**config.mk**
```make
export PLATFORM = ihp-sg13g2
export DESIGN_NAME = dispatch
export DESIGN_NICKNAME = d
export VERILOG_FILES = /design/src/rtl/dispatch.sv
export SDC_FILE = /design/constraint.sdc
export NUM_CORES = 1
export LEC_CHECK = 0
export BUFFER_PORTS_ARGS = -buffer_cell sg13g2_buf_2
export CORE_UTILIZATION = 34
export CTS_CLUSTER_DIAMETER = 80
export CTS_CLUSTER_SIZE = 6
export DETAILED_ROUTE_END_ITERATION = 8
export SETUP_SLACK_MARGIN = 0.02
export SLEW_MARGIN = 20
export SYNTH_ARGS = -nofsm -noshare
export SYNTH_HDL_FRONTEND = slang
export SYNTH_SLANG_ARGS = --single-unit
```
**constraint.sdc**
```tcl
create_clock -name clk -period 3.3 [get_ports clk]
set_clock_uncertainty 0.2 [all_clocks]
set_input_delay 0 -clock clk [delete_from_list [all_inputs] [get_ports clk]]
set_output_delay 0 -clock clk [all_outputs]
set_load 0.05 [all_outputs]
```
**src/rtl/dispatch.sv**
```systemverilog
// Dispatch stage: holds one renamed bundle and routes each slot in program order
// to the ALU RS or the load/store LSQ lanes, forwarding CDB results into waiting operands.

package uarch_pkg;
  localparam int unsigned PIPE_WIDTH = 2;
  localparam int unsigned NUM_RS     = 3;
  localparam int unsigned TAG_WIDTH  = 6;
  localparam int unsigned XLEN       = 32;
  localparam int unsigned OPC_W      = 4;

  localparam logic [OPC_W-1:0] OP_ADD = 4'd0;
  localparam logic [OPC_W-1:0] OP_SUB = 4'd1;
  localparam logic [OPC_W-1:0] OP_LW  = 4'd2;
  localparam logic [OPC_W-1:0] OP_SW  = 4'd3;

  typedef struct packed {
    logic                 rdy;
    logic [TAG_WIDTH-1:0] tag;
    logic [XLEN-1:0]      val;
  } operand_t;

  typedef struct packed {
    logic [OPC_W-1:0]     opcode;
    logic [TAG_WIDTH-1:0] dest_tag;
    operand_t             src1;
    operand_t             src2;
  } instruction_t;

  typedef struct packed {
    logic                 is_valid;
    logic [TAG_WIDTH-1:0] dest_tag;
    logic [XLEN-1:0]      result;
  } writeback_packet_t;
endpackage

module dispatch
  import uarch_pkg::*;
(
  input  logic                                     clk,
  input  logic                                     rst,
  input  logic                                     flush,
  input  instruction_t [PIPE_WIDTH-1:0]            rename_insts,
  input  logic [PIPE_WIDTH-1:0]                    rename_vals,
  output logic                                     dispatch_rdy,
  input  logic [NUM_RS-1:0][PIPE_WIDTH-1:0]        rs_rdys,
  output logic [NUM_RS-1:0][PIPE_WIDTH-1:0]        rs_wes,
  output instruction_t [NUM_RS-1:0][PIPE_WIDTH-1:0] rs_issue_ports,
  input  writeback_packet_t [PIPE_WIDTH-1:0]       cdb_ports
);

  localparam int unsigned LANE_W = (PIPE_WIDTH > 1) ? $clog2(PIPE_WIDTH) : 1;
  localparam int unsigned CNT_W  = $clog2(PIPE_WIDTH + 1);
  localparam int unsigned RS_W   = $clog2(NUM_RS);

  localparam logic [RS_W-1:0] RS_ALU = RS_W'(0);
  localparam logic [RS_W-1:0] RS_LD  = RS_W'(1);
  localparam logic [RS_W-1:0] RS_ST  = RS_W'(2);

  instruction_t [PIPE_WIDTH-1:0] buf_q, buf_d, buf_fwd, in_fwd;
  logic [PIPE_WIDTH-1:0]         buf_v_q, buf_v_d, grant;

  function automatic operand_t fwd_op(input operand_t op,
                                      input writeback_packet_t [PIPE_WIDTH-1:0] cdb);
    operand_t r;
    r = op;
    for (int p = 0; p < PIPE_WIDTH; p++) begin
      if (!r.rdy && cdb[p].is_valid && (cdb[p].dest_tag == r.tag)) begin
        r.rdy = 1'b1;
        r.val = cdb[p].result;
      end
    end
    return r;
  endfunction

  function automatic instruction_t fwd_inst(input instruction_t inst,
                                            input writeback_packet_t [PIPE_WIDTH-1:0] cdb);
    instruction_t r;
    r      = inst;
    r.src1 = fwd_op(inst.src1, cdb);
    r.src2 = fwd_op(inst.src2, cdb);
    return r;
  endfunction

  function automatic logic [RS_W-1:0] rs_class(input logic [OPC_W-1:0] opc);
    logic [RS_W-1:0] c;
    c = RS_ALU;
    if (opc == OP_LW) c = RS_LD;
    else if (opc == OP_SW) c = RS_ST;
    return c;
  endfunction

  // CDB snoop on both the held bundle and the incoming bundle
  always_comb begin
    for (int i = 0; i < PIPE_WIDTH; i++) begin
      buf_fwd[i] = fwd_inst(buf_q[i], cdb_ports);
      in_fwd[i]  = fwd_inst(rename_insts[i], cdb_ports);
    end
  end

  // In-order grant: each class packs its granted slots onto lanes 0,1,... ; first miss blocks younger slots
  always_comb begin
    logic                              blocked;
    logic [RS_W-1:0]                   cls;
    logic [NUM_RS-1:0][CNT_W-1:0]      cnt;
    rs_wes         = '0;
    rs_issue_ports = '0;
    grant          = '0;
    blocked        = 1'b0;
    cls            = RS_ALU;
    cnt            = '0;
    for (int i = 0; i < PIPE_WIDTH; i++) begin
      if (buf_v_q[i] && !blocked) begin
        cls = rs_class(buf_q[i].opcode);
        if (rs_rdys[cls][LANE_W'(cnt[cls])]) begin
          grant[i]                                  = 1'b1;
          rs_wes[cls][LANE_W'(cnt[cls])]            = 1'b1;
          rs_issue_ports[cls][LANE_W'(cnt[cls])]    = buf_fwd[i];
          cnt[cls]                                  = cnt[cls] + CNT_W'(1);
        end else begin
          blocked = 1'b1;
        end
      end
    end
    dispatch_rdy = !blocked;
  end

  always_comb begin
    buf_d   = buf_fwd;
    buf_v_d = buf_v_q & ~grant;
    if (flush) begin
      buf_v_d = '0;
    end else if (dispatch_rdy) begin
      buf_d   = in_fwd;
      buf_v_d = rename_vals;
    end
  end

  always_ff @(posedge clk or negedge rst) begin
    if (!rst) begin
      buf_q   <= '0;
      buf_v_q <= '0;
    end else begin
      buf_q   <= buf_d;
      buf_v_q <= buf_v_d;
    end
  end

endmodule

```
# Yosys cells after proc, flatten, opt, wreduce, memory -nomap -nowiden

Cells that the tools add are included.

Order comparisons: 8
Reductions and logical operators: 56
Equal/unequal tests: 20
$add $sub $neg: 1
Mux-type cells: 91
Bitwise gates (word level): 7

Operators with widths:

| kind                | number |
|---|---|
| $mux 528            | 4 |
| $demux 176 s2       | 2 |
| $and 528x528->528   | 1 |
| $bwmux 528          | 1 |
| $mux 32             | 16 |
| $mux 176            | 2 |
| $mux 166            | 2 |
| $demux 88 s1        | 2 |
| $mux 88             | 2 |
| $eq 6x6->1          | 16 |
| $logic_and 1x1->1   | 37 |
| $mux 6              | 6 |
| $mux 1              | 31 |
| $mux 2              | 14 |
| $logic_not 1->1     | 18 |
| $bmux 2 s2          | 4 |
| $eq 4x2->1 const B  | 4 |
| $demux 2 s2         | 3 |
| $and 6x6->6         | 1 |
| $lt 2x3->1 const B  | 2 |
| $or 6x6->6          | 1 |
| $ge 2x1->1 const B  | 2 |
| $lt 1x2->1 const B  | 2 |
| $add 2x1->2 const B | 1 |
| other kinds (6)     | 9 |

Output and inout bits: 535
Register bits after elaboration: 178

# Longest topological paths before layout

Gate-level depths: netlist of run 1.

Depth in word-level cells: 24
Depth in mapped cells: 11

# Worst setup path before layout of run 1

OpenSTA, ideal clock, no wires.

Path kind: register -> output
From: register buf_q (netlist bit buf_fwd[33])
To: output port rs_issue_ports[178] (netlist name)
Slack: 1.586 ns
Required time: 3.100 ns
Buffers on the path: 3
Cell stages (with the launch flop): 10
Arrival time: 1.514 ns
Cell sequence: dfrbpq_1 > buf_8 > or2_1 > a221oi_1 > nand4_1 > buf_4 > buf_16 > mux2_1 > o21ai_1 > o21ai_1

RTL lines:

| element                | RTL line | RTL |
|---|---|---|
| from (decl)            | 59       | `instruction_t [PIPE_WIDTH-1:0] buf_q, buf_d, buf_fwd, in_fwd;` |
| from (signal assigned) | 143      | `buf_q <= buf_d;` |
| to (decl)              | 47       | `output instruction_t [NUM_RS-1:0][PIPE_WIDTH-1:0] rs_issue_ports,` |

==> results.cfg, run 1 <==
[timing]
hold_violations = 0
maxSlewHeadroom = 0.674
fin_tns_setup_ns = 0
max_freq_mhz = 309
rsz0062_at_grt = false
tightest_slew_ns = 0.818
drv_fanout = 1
setup_viol = 0
period_needed_ns = 3.24
post-route-period-util = 0.980
final_max_slew_viol_count = 0

[clock_network]
h-tree-depth = 5
clkTransAtPathRegs_ns = 0.02
tritoncts = built
clk_latency_ns = 0.32
clockBufferDepth = 3
cts-buffers-inserted = 49
clock-sinks = 178
cts-root-buf = buf_16

[route]
first_pass_iters = 5
vias = 27400
routed.top_layer = Metal5
drt_wl_total_microns = 168000
wl_per_cell_microns = 40.0
routed-wl-metal4_microns = 12600
metal3_length_microns = 78600
metal2Wirelength_microns = 76500
avgViaCountPerCell = 6.52
drc = 0
drt_iter0_drc = 2350
antenna_left = 0

[run]
cap_violations = 0

[run_status]
violations = fanout limit
status = finished with violations

[finish]
nFillCells = 6553
insertedDiodeCount = 0
fin_nets = 4453
mostFrequentLayoutCell = buf_2
layout-drive-gt1-share = 0.214
final_cell_mix = buf_2 (821), dlygate4sd3_1 (502), mux2_1 (498)
design_area_sq_um = 55000
syn_to_final_growth_pct = 42.4

[power]
p_sw_w = 0.00340
p_leak_nw = 4030
p_sw_frac = 0.313
pwr-share-seq = 0.344
cellPowerDensity_nw_per_um2 = 198
pwr-share-clk = 0.284
pwr-share-comb = 0.372
internal_power_w = 0.00747
ir_drop_uv = 8950

[global_route]
grt_pass1_wl_microns = 232000
overflow = 0
antenna_found_initial = 1
grt_pass1_vias = 26600
grt_usage = 0.152
grt_max_degree = 17

[worst_setup_path]
cp-end-kind = flop
cp-start-kind = input pin
cp_max_fo = 8
critPathRequiredTime_ns = 3.29
critPathArrivalTime_ns = 3.23
path_class = in2reg

[place]
placed_area_sq_um = 44500
gp_congestion = 0.623
hpwlAfterDp_microns = 130000
io_buffers = 789

[synth]
synthCells = 2823
netlist_area_sq_um = 38600
ys_ff_latch = 178
syn_avg_cell_area_sq_um = 13.7
ys_seq_area_frac = 0.226
synth_cell_types = 39
yosys_warnings = 1

[floorplanning]
die_h_microns = 372
fp.coreArea_sq_um = 112000
die_x_microns = 372
dieArea_sq_um = 138000
rows = 88
ioPinCount = 800
tap_cells = 0
initial_core_util = 0.345

[worst_hold_path]
min_path_type = in2reg
[area by class of cell]
type	instances	area, sq um	area share
Sequential cell	178	8720	0.159
Multi-Input combinational cell	2129	24700	0.449
Tie cell	10	72.6	0.00132
Timing Repair Buffer	1716	18700	0.339
Clock buffer	49	2220	0.0404
Inverter	104	570	0.0104
Clock inverter	14	76.2	0.00139
[kinds of logic (layout without fill, tap and decap cells)]
family	Yosys count	after routing	synth area share
and+or+nand+nor	948	948	0.216
muxes	498	498	0.234
other	1	10	0.000188
xor gates and xnor gates	92	92	0.0346
buffers and inverters	515	1883	0.135
AOI/OAI and AO/OA	591	591	0.155
DFF	178	178	0.226
[metal layers]
metal | vias to the layer above | global-route usage
Metal1 | 12600 | -
Metal2 | 13200 | 0.346
Metal3 | 1576 | 0.256
Metal4 | 29 | 0.0124
Metal5 | - | 0.000248
[synth_stat cells, drive strengths merged]
cell	n	share of area
a22oi	105	0.029
and3	37	0.012
buf	411	0.12
inv	104	0.015
o21ai	318	0.075
dfrbpq	178	0.23
nor2b	44	0.010
nor4	74	0.021
nand3	13	0.0031
a221oi	35	0.013
a21o	66	0.022
xor2	48	0.018
or2	4	0.00094
nand2	290	0.054
nand4	18	0.0051
mux2	498	0.23
nor3	73	0.017
nand2b	41	0.0099
nor2	212	0.040
and4	6	0.0023
or4	2	0.00075
or3	1	0.00033
tielo	1	0.00019
xnor2	44	0.017
nand3b	67	0.022
and2	66	0.016
a21oi	67	0.016
[state kept, by name, indices dropped and copies added, names as in the netlist]
name / count
buf_q: 132
buf_v_q: 2
buf_fwd: 44
[critical path, cell delays in order]
cell and delay, ns:
dlygate4sd3_1 0.39, buf_2 0.11, xor2_1 0.11, nor3_1 0.20
and4_1 0.38, buf_4 0.24, buf_1 0.20, mux2_1 0.20
dlygate4sd3_1 0.39, mux2_1 0.12, dlygate4sd3_1 0.40, mux2_1 0.12
dlygate4sd3_1 0.38
[through the flow]
| step | hold WS, ns | util | std cells | worst slack, ns | power [W] |
|---|---|---|---|---|---|
| final | 0.0642 | 0.492 | 4200 | 0.0644 | 0.0109 |
| after global routing | 0.00728 | 0.492 | 4200 | 0.0405 | 0.0112 |
| after CTS | 0.00329 | 0.491 | 4197 | 0.0269 | 0.0107 |
| after detailed placement | -0.0692 | 0.397 | 3633 | 0.645 | 0.00702 |
| after global placement | -0.0686 | 0.397 | 3633 | 0.637 | 0.00699 |
| after floorplan | -0.147 | - | 2832 | 1.59 | 0.00607 |
[path summary, 6_finish.rpt]
check / from / end / slack [ns] / cells after the start
setup / recovery: rename_insts[124] / buf_q[98] / 0.06 / 13
hold / removal: rename_insts[174] / buf_fwd[174] / 0.06 / 3
setup reg to reg: buf_fwd[34] / buf_q[21] / 0.33 / 10
hold reg to reg: buf_fwd[80] / buf_fwd[80] / 0.15 / 1
max in group asynchronous: rst / buf_q[52] / 1.73 / 6
min in group asynchronous: rst / buf_q[38] / 0.16 / 2
[timing repair]
item                       CTS  global route
gates resized for setup      0             1
setup endpoints to repair    0            20
hold endpoints to repair   192             1
setup buffers                0             2
hold buffers               501             1
[power by group through the flow]
stage | Combinational [W] | Clock (W) | Sequential, W
after floorplan | 0.00246 | 0 | 0.00362
after global placement | 0.00325 | 0 | 0.00374
after detailed placement | 0.00328 | 0 | 0.00374
after CTS | 0.00390 | 0.00309 | 0.00373
after global routing | 0.00427 | 0.00319 | 0.00377
final | 0.00404 | 0.00309 | 0.00374
No activity file was read; power rests on OpenSTA's default activity.
==> run 2, diff against run 1 <==
Settings changed: RECOVER_POWER set to 25.
Clock period 3.3 ns to 3.2 ns, I/O delays scaled along.
==> run 2 against run 1 <==
The run ends with fanout limit, setup timing unresolved. Critical path type unchanged. Combinational power is 4% higher. Core utilization is 0.84 points higher. Critical path depth stayed put. Clock power is 4% higher. Cell area is 1.7% higher. Cell count is 1.8% higher. Hold slack better by 0.067 ns.
==> results.cfg, run 2 (synthesis gave the netlist of run 1 again) <==
[run_status]
status = finished with violations
violations = fanout limit, setup timing

[place]
io_buffers = 789
hpwlAfterDp_microns = 131000
pre_cts_slack_ns = 0.535
gp_congestion = 0.632

[worst_setup_path]
cp_slowest_cell = dlygate4sd3_1
path_class = in2reg
cp_max_fo = 5
r2r_slack_ns = 0.27
max_stage_delay_ns = 0.39
crit_chain = dlygate4sd3_1 -> buf_2 -> xor2_1 -> nor3_1 -> and4_2 -> buf_1 -> buf_1 -> mux2_1 -> dlygate4sd3_1 -> mux2_1 -> dlygate4sd3_1 -> mux2_1 -> dlygate4sd3_1
reg2regPathDepth = 10
r2r_end = buf_q[31]
critPathArrivalTime_ns = 3.31
cp-end-kind = flop
r2r_start = buf_fwd[36]
cpMostUsedCell = dlygate4sd3_1
critPathRequiredTime_ns = 3.23
cp-start-kind = input pin

[timing]
final_max_slew_viol_count = 0
setup_viol = 3
max_freq_mhz = 305
hold_violations = 0
post-route-period-util = 1.02
maxSlewHeadroom = 0.521
layout_setup_ws_ns = -0.0744
drv_fanout = 1
period_needed_ns = 3.27
rsz0062_at_grt = true
tightest_slew_ns = 1.20

[finish]
fin_nets = 4527
syn_to_final_growth_pct = 44.9
mostFrequentLayoutCell = buf_2
layout-drive-gt1-share = 0.203
largest-register = buf_q
insertedDiodeCount = 0
largest_reg_flops = 132
final_cell_mix = buf_2 (796), dlygate4sd3_1 (563), mux2_1 (498)

[power]
pwr-share-clk = 0.286
ir_drop_uv = 9960
p_sw_w = 0.00356
p_leak_nw = 3990
pwr-share-seq = 0.342
internal_power_w = 0.00768
pwr-share-comb = 0.372
cellPowerDensity_nw_per_um2 = 201
total_power_w = 0.0113
p_sw_frac = 0.317

[global_route]
grt_pass1_vias = 26400
grt_usage = 0.152
grt_pass1_wl_microns = 233000
overflow = 0
antenna_found_initial = 1
grt_max_degree = 17

[floorplanning]
dieArea_sq_um = 138000
tap_cells = 0
fp.coreArea_sq_um = 112000
ioPinCount = 800
rows = 88
die_x_microns = 372
die_h_microns = 372
initial_core_util = 0.345

[clock_network]
cts-root-buf = buf_16
clk_latency_ns = 0.33
tritoncts = built
clockBufferDepth = 3
h-tree-depth = 5
clkTransAtPathRegs_ns = 0.02
cts-buffers-inserted = 49
clock-sinks = 178

[worst_hold_path]
worstHoldPathCells = 7
min_path_type = in2reg
timing.hold.worst.start = cdb_ports[72]
holdPathEnd = buf_q[38]

[route]
antenna_left = 0
metal3_length_microns = 80400
metal2Wirelength_microns = 76800
avgViaCountPerCell = 6.64
first_pass_iters = 5
drt_wl_total_microns = 172000
vias = 28400
routed-wl-metal4_microns = 13800
drt_iter0_drc = 2496
wl_per_cell_microns = 40.1
drc = 0

[run]
cap_violations = 0
==> run 2: layout make-up <==
class | count | area, sq um
Multi-Input combinational cell | 2129 | 24700
Clock inverter | 14 | 76.2
Inverter | 104 | 570
Clock buffer | 49 | 2220
Fill cell | 6482 | 56000
Timing Repair Buffer | 1790 | 19600
Tie cell | 10 | 72.6
Sequential cell | 178 | 8720
==> run 2: worst max-delay path: cells and delay by family <==
kind,cells,cell delay [ns]
xor gates and xnor gates,1,0.10
muxes,3,0.46
buffers and inverters,7,2.24
and+or+nand+nor,2,0.49
==> run 2: through the flow <==
step | util | setup TNS, ns | area (sq um) | cells | hold WS [ns]
after CTS | 0.487 | 0 | 54500 | 4181 | 0.00116
final | 0.500 | -0.167 | 56000 | 4274 | 0.131
after global routing | 0.500 | -0.0125 | 56000 | 4274 | 0.0201
after detailed placement | 0.397 | 0 | 44400 | 3640 | -0.0673
after floorplan | - | 0 | 38700 | 2832 | -0.147
after global placement | 0.397 | 0 | 44400 | 3640 | -0.0680
==> run 2: power by group through the flow <==
stage                     clock network (W)  logic, W  registers (W)
after global routing                0.00337   0.00441        0.00388
final                               0.00322   0.00419        0.00385
after detailed placement                  0   0.00340        0.00386
after floorplan                           0   0.00254        0.00373
after global placement                    0   0.00337        0.00385
after CTS                           0.00320   0.00396        0.00384
==> run 2: worst max-delay path by stage <==
stage / startpoint / endpoint / slack [ns] / depth (start not counted)
4_1_cts: rename_insts[163] / buf_q[154] / 0.03 / 13
3_3_place_gp: cdb_ports[33] / buf_q[61] / 0.51 / 8
5_1_grt: buf_fwd[124] / rs_issue_ports[369] / -0.01 / 10
6_report: rename_insts[124] / buf_q[98] / -0.07 / 13
3_5_place_dp: cdb_ports[73] / buf_q[7] / 0.53 / 9
2_1_floorplan: buf_fwd[33] / rs_issue_ports[178] / 1.49 / 9
==> run 2: repair_timing <==
action,CTS,global route
hold endpoints to repair,191,81
setup buffers,0,8
gates resized for setup,0,7
setup endpoints to repair,0,122
hold buffers,478,85
==> run 2: routing by layer <==
layer	vias to the layer above	GRT usage	part of all wire
Metal1	12700	-	-
Metal2	13800	0.349	0.45
Metal3	1802	0.260	0.47
Metal4	73	0.00856	0.080
Metal5	-	0	0.0036
==> run 3, diff against run 2 <==
Settings changed: CELL_PAD_IN_SITES_DETAIL_PLACEMENT set to 0, CELL_PAD_IN_SITES_GLOBAL_PLACEMENT set to 2, CORE_UTILIZATION 34 to 32, PLACE_DENSITY_LB_ADDON set to 0.1.
==> run 3 against run 2 <==
The run ends with fanout limit unresolved. First-iteration DRC count decreased by 26%. Wire length decreased by 1.9%. Sequential share of layout area increased by 0.18 points. Hold slack got worse by 0.074 ns. Clock power about the same. Register-to-register slack improved by 0.03 ns. Maximum frequency increased by 5.6%. Critical path depth increased by 1. Combinational power decreased by 2%. Critical path type unchanged. Critical endpoint is now buf_q[47]. Largest power group unchanged.
==> results.cfg, run 3 (synthesis gave the netlist of run 1 again) <==
[route]
vias = 26200
drt_iter0_drc = 1858
antenna_left = 0
wl_per_cell_microns = 39.8
first_pass_iters = 4
drt_wl_total_microns = 168000
avgViaCountPerCell = 6.20
drc = 0

[timing]
setup_viol = 0
hold_violations = 0
final_max_slew_viol_count = 0
post-route-period-util = 0.969
period_needed_ns = 3.10
rsz0062_at_grt = true
maxSlewHeadroom = 0.668
tightest_slew_ns = 0.832
max_freq_mhz = 322
fin_tns_setup_ns = 0
drv_fanout = 1

[worst_setup_path]
cp_max_fo = 8
critPathArrivalTime_ns = 3.10
r2r_slack_ns = 0.30
reg2regPathDepth = 10
critPathRequiredTime_ns = 3.19
cp-start-kind = input pin
r2r_end = buf_q[47]
cp-end-kind = flop
path_class = in2reg
r2r_start = buf_fwd[86]

[floorplanning]
ioPinCount = 800
die_x_microns = 382
dieArea_sq_um = 146000
rows = 91
tap_cells = 0
initial_core_util = 0.324
fp.coreArea_sq_um = 119000
die_h_microns = 382

[worst_hold_path]
holdPathEnd = buf_q[58]
min_path_type = in2reg
worstHoldPathCells = 5
timing.hold.worst.start = cdb_ports[58]

[clock_network]
clockBufferDepth = 3
cts-root-buf = buf_16
cts-buffers-inserted = 49
clk_latency_ns = 0.32
clock-sinks = 178
clkTransAtPathRegs_ns = 0.02
h-tree-depth = 5
tritoncts = built

[run_status]
violations = fanout limit
status = finished with violations

[finish]
insertedDiodeCount = 0
nFillCells = 7495
largest-register = buf_q
largest_reg_flops = 132
layout-drive-gt1-share = 0.203
syn_to_final_growth_pct = 43.2
final_cell_mix = buf_2 (781), dlygate4sd3_1 (527), mux2_1 (498)
design_area_sq_um = 55300
fin_cells = 4225
fin_nets = 4478
mostFrequentLayoutCell = buf_2

[power]
p_leak_nw = 4400
ir_drop_uv = 8450
pwr-share-clk = 0.288
cellPowerDensity_nw_per_um2 = 202
pwr-share-seq = 0.344
p_sw_w = 0.00346
internal_power_w = 0.00771
pwr-share-comb = 0.368
p_sw_frac = 0.309

[global_route]
grt_usage = 0.145
grt_pass1_vias = 26400
grt_max_degree = 17
grt_pass1_wl_microns = 235000
overflow = 0
antenna_found_initial = 0

[place]
gp_congestion = 0.622
hpwlAfterDp_microns = 137000
placed_area_sq_um = 44400
io_buffers = 789
placedCellCount = 3628

[run]
cap_violations = 0
==> run 3: worst max-delay path: stages <==
cell and delay [ns]:
dlygate4sd3_1 0.38, buf_2 0.11, xor2_1 0.11, nor3_1 0.22, nand4_1 0.16, buf_2 0.12, buf_2 0.20, buf_1 0.21
mux2_1 0.16, dlygate4sd3_1 0.38, mux2_1 0.12, dlygate4sd3_1 0.39, mux2_1 0.13, dlygate4sd3_1 0.39
==> run 3: worst max-delay path by stage <==
stage | from | end | slack (ns) | cells after the start
after global routing | rename_insts[161] | buf_q[152] | 0.002 | 13
after floorplan | buf_fwd[33] | rs_issue_ports[178] | 1.49 | 9
after CTS | rename_insts[124] | buf_q[107] | 0.03 | 13
after detailed placement | buf_fwd[84] | rs_issue_ports[181] | 0.71 | 9
after global placement | buf_fwd[84] | rs_issue_ports[181] | 0.72 | 9
final | rename_insts[75] | buf_q[47] | 0.1 | 14
==> run 3: cell type report <==
type / count / area (sq um) / share of cell area
Tie cell: 10 / 72.6 / 0.00131
Sequential cell: 178 / 8720 / 0.158
Timing Repair Buffer: 1741 / 19000 / 0.343
Clock buffer: 49 / 2220 / 0.0402
Clock inverter: 14 / 76.2 / 0.00138
Inverter: 104 / 570 / 0.0103
Multi-Input combinational cell: 2129 / 24700 / 0.446
==> run 3: stage by stage <==
stage	util	total power (W)	hold WS [ns]	worst slack [ns]
final	0.463	0.0112	0.0576	0.0991
after global routing	0.463	0.0116	0.00356	0.00206
after CTS	0.463	0.0111	0.000285	0.0266
after detailed placement	0.372	0.00724	-0.0680	0.712
after global placement	0.372	0.00719	-0.0712	0.718
after floorplan	-	0.00626	-0.147	1.49
==> run 3: per-layer routing <==
layer / global-route usage / wire length, microns / up-vias
Metal1: - / - / 12600
Metal4: 0.00539 / 6450 / 9
Metal2: 0.336 / 82100 / 12700
Metal3: 0.246 / 79700 / 835
Metal5: 0 / 51 / -
==> run 3: repair_timing <==
item | CTS | global route
hold buffers | 525 | 2
endpoints found under the setup margin | 0 | 23
hold endpoints to repair | 192 | 2
gates resized for setup | 0 | 3
setup buffers | 0 | 7
==> run 3: power groups by stage <==
stage	Sequential (W)	Clock, W	Combinational (W)
after floorplan	0.00373	0	0.00254
after global placement	0.00385	0	0.00334
after detailed placement	0.00386	0	0.00338
after CTS	0.00384	0.00322	0.00405
after global routing	0.00388	0.00334	0.00440
final	0.00384	0.00322	0.00411
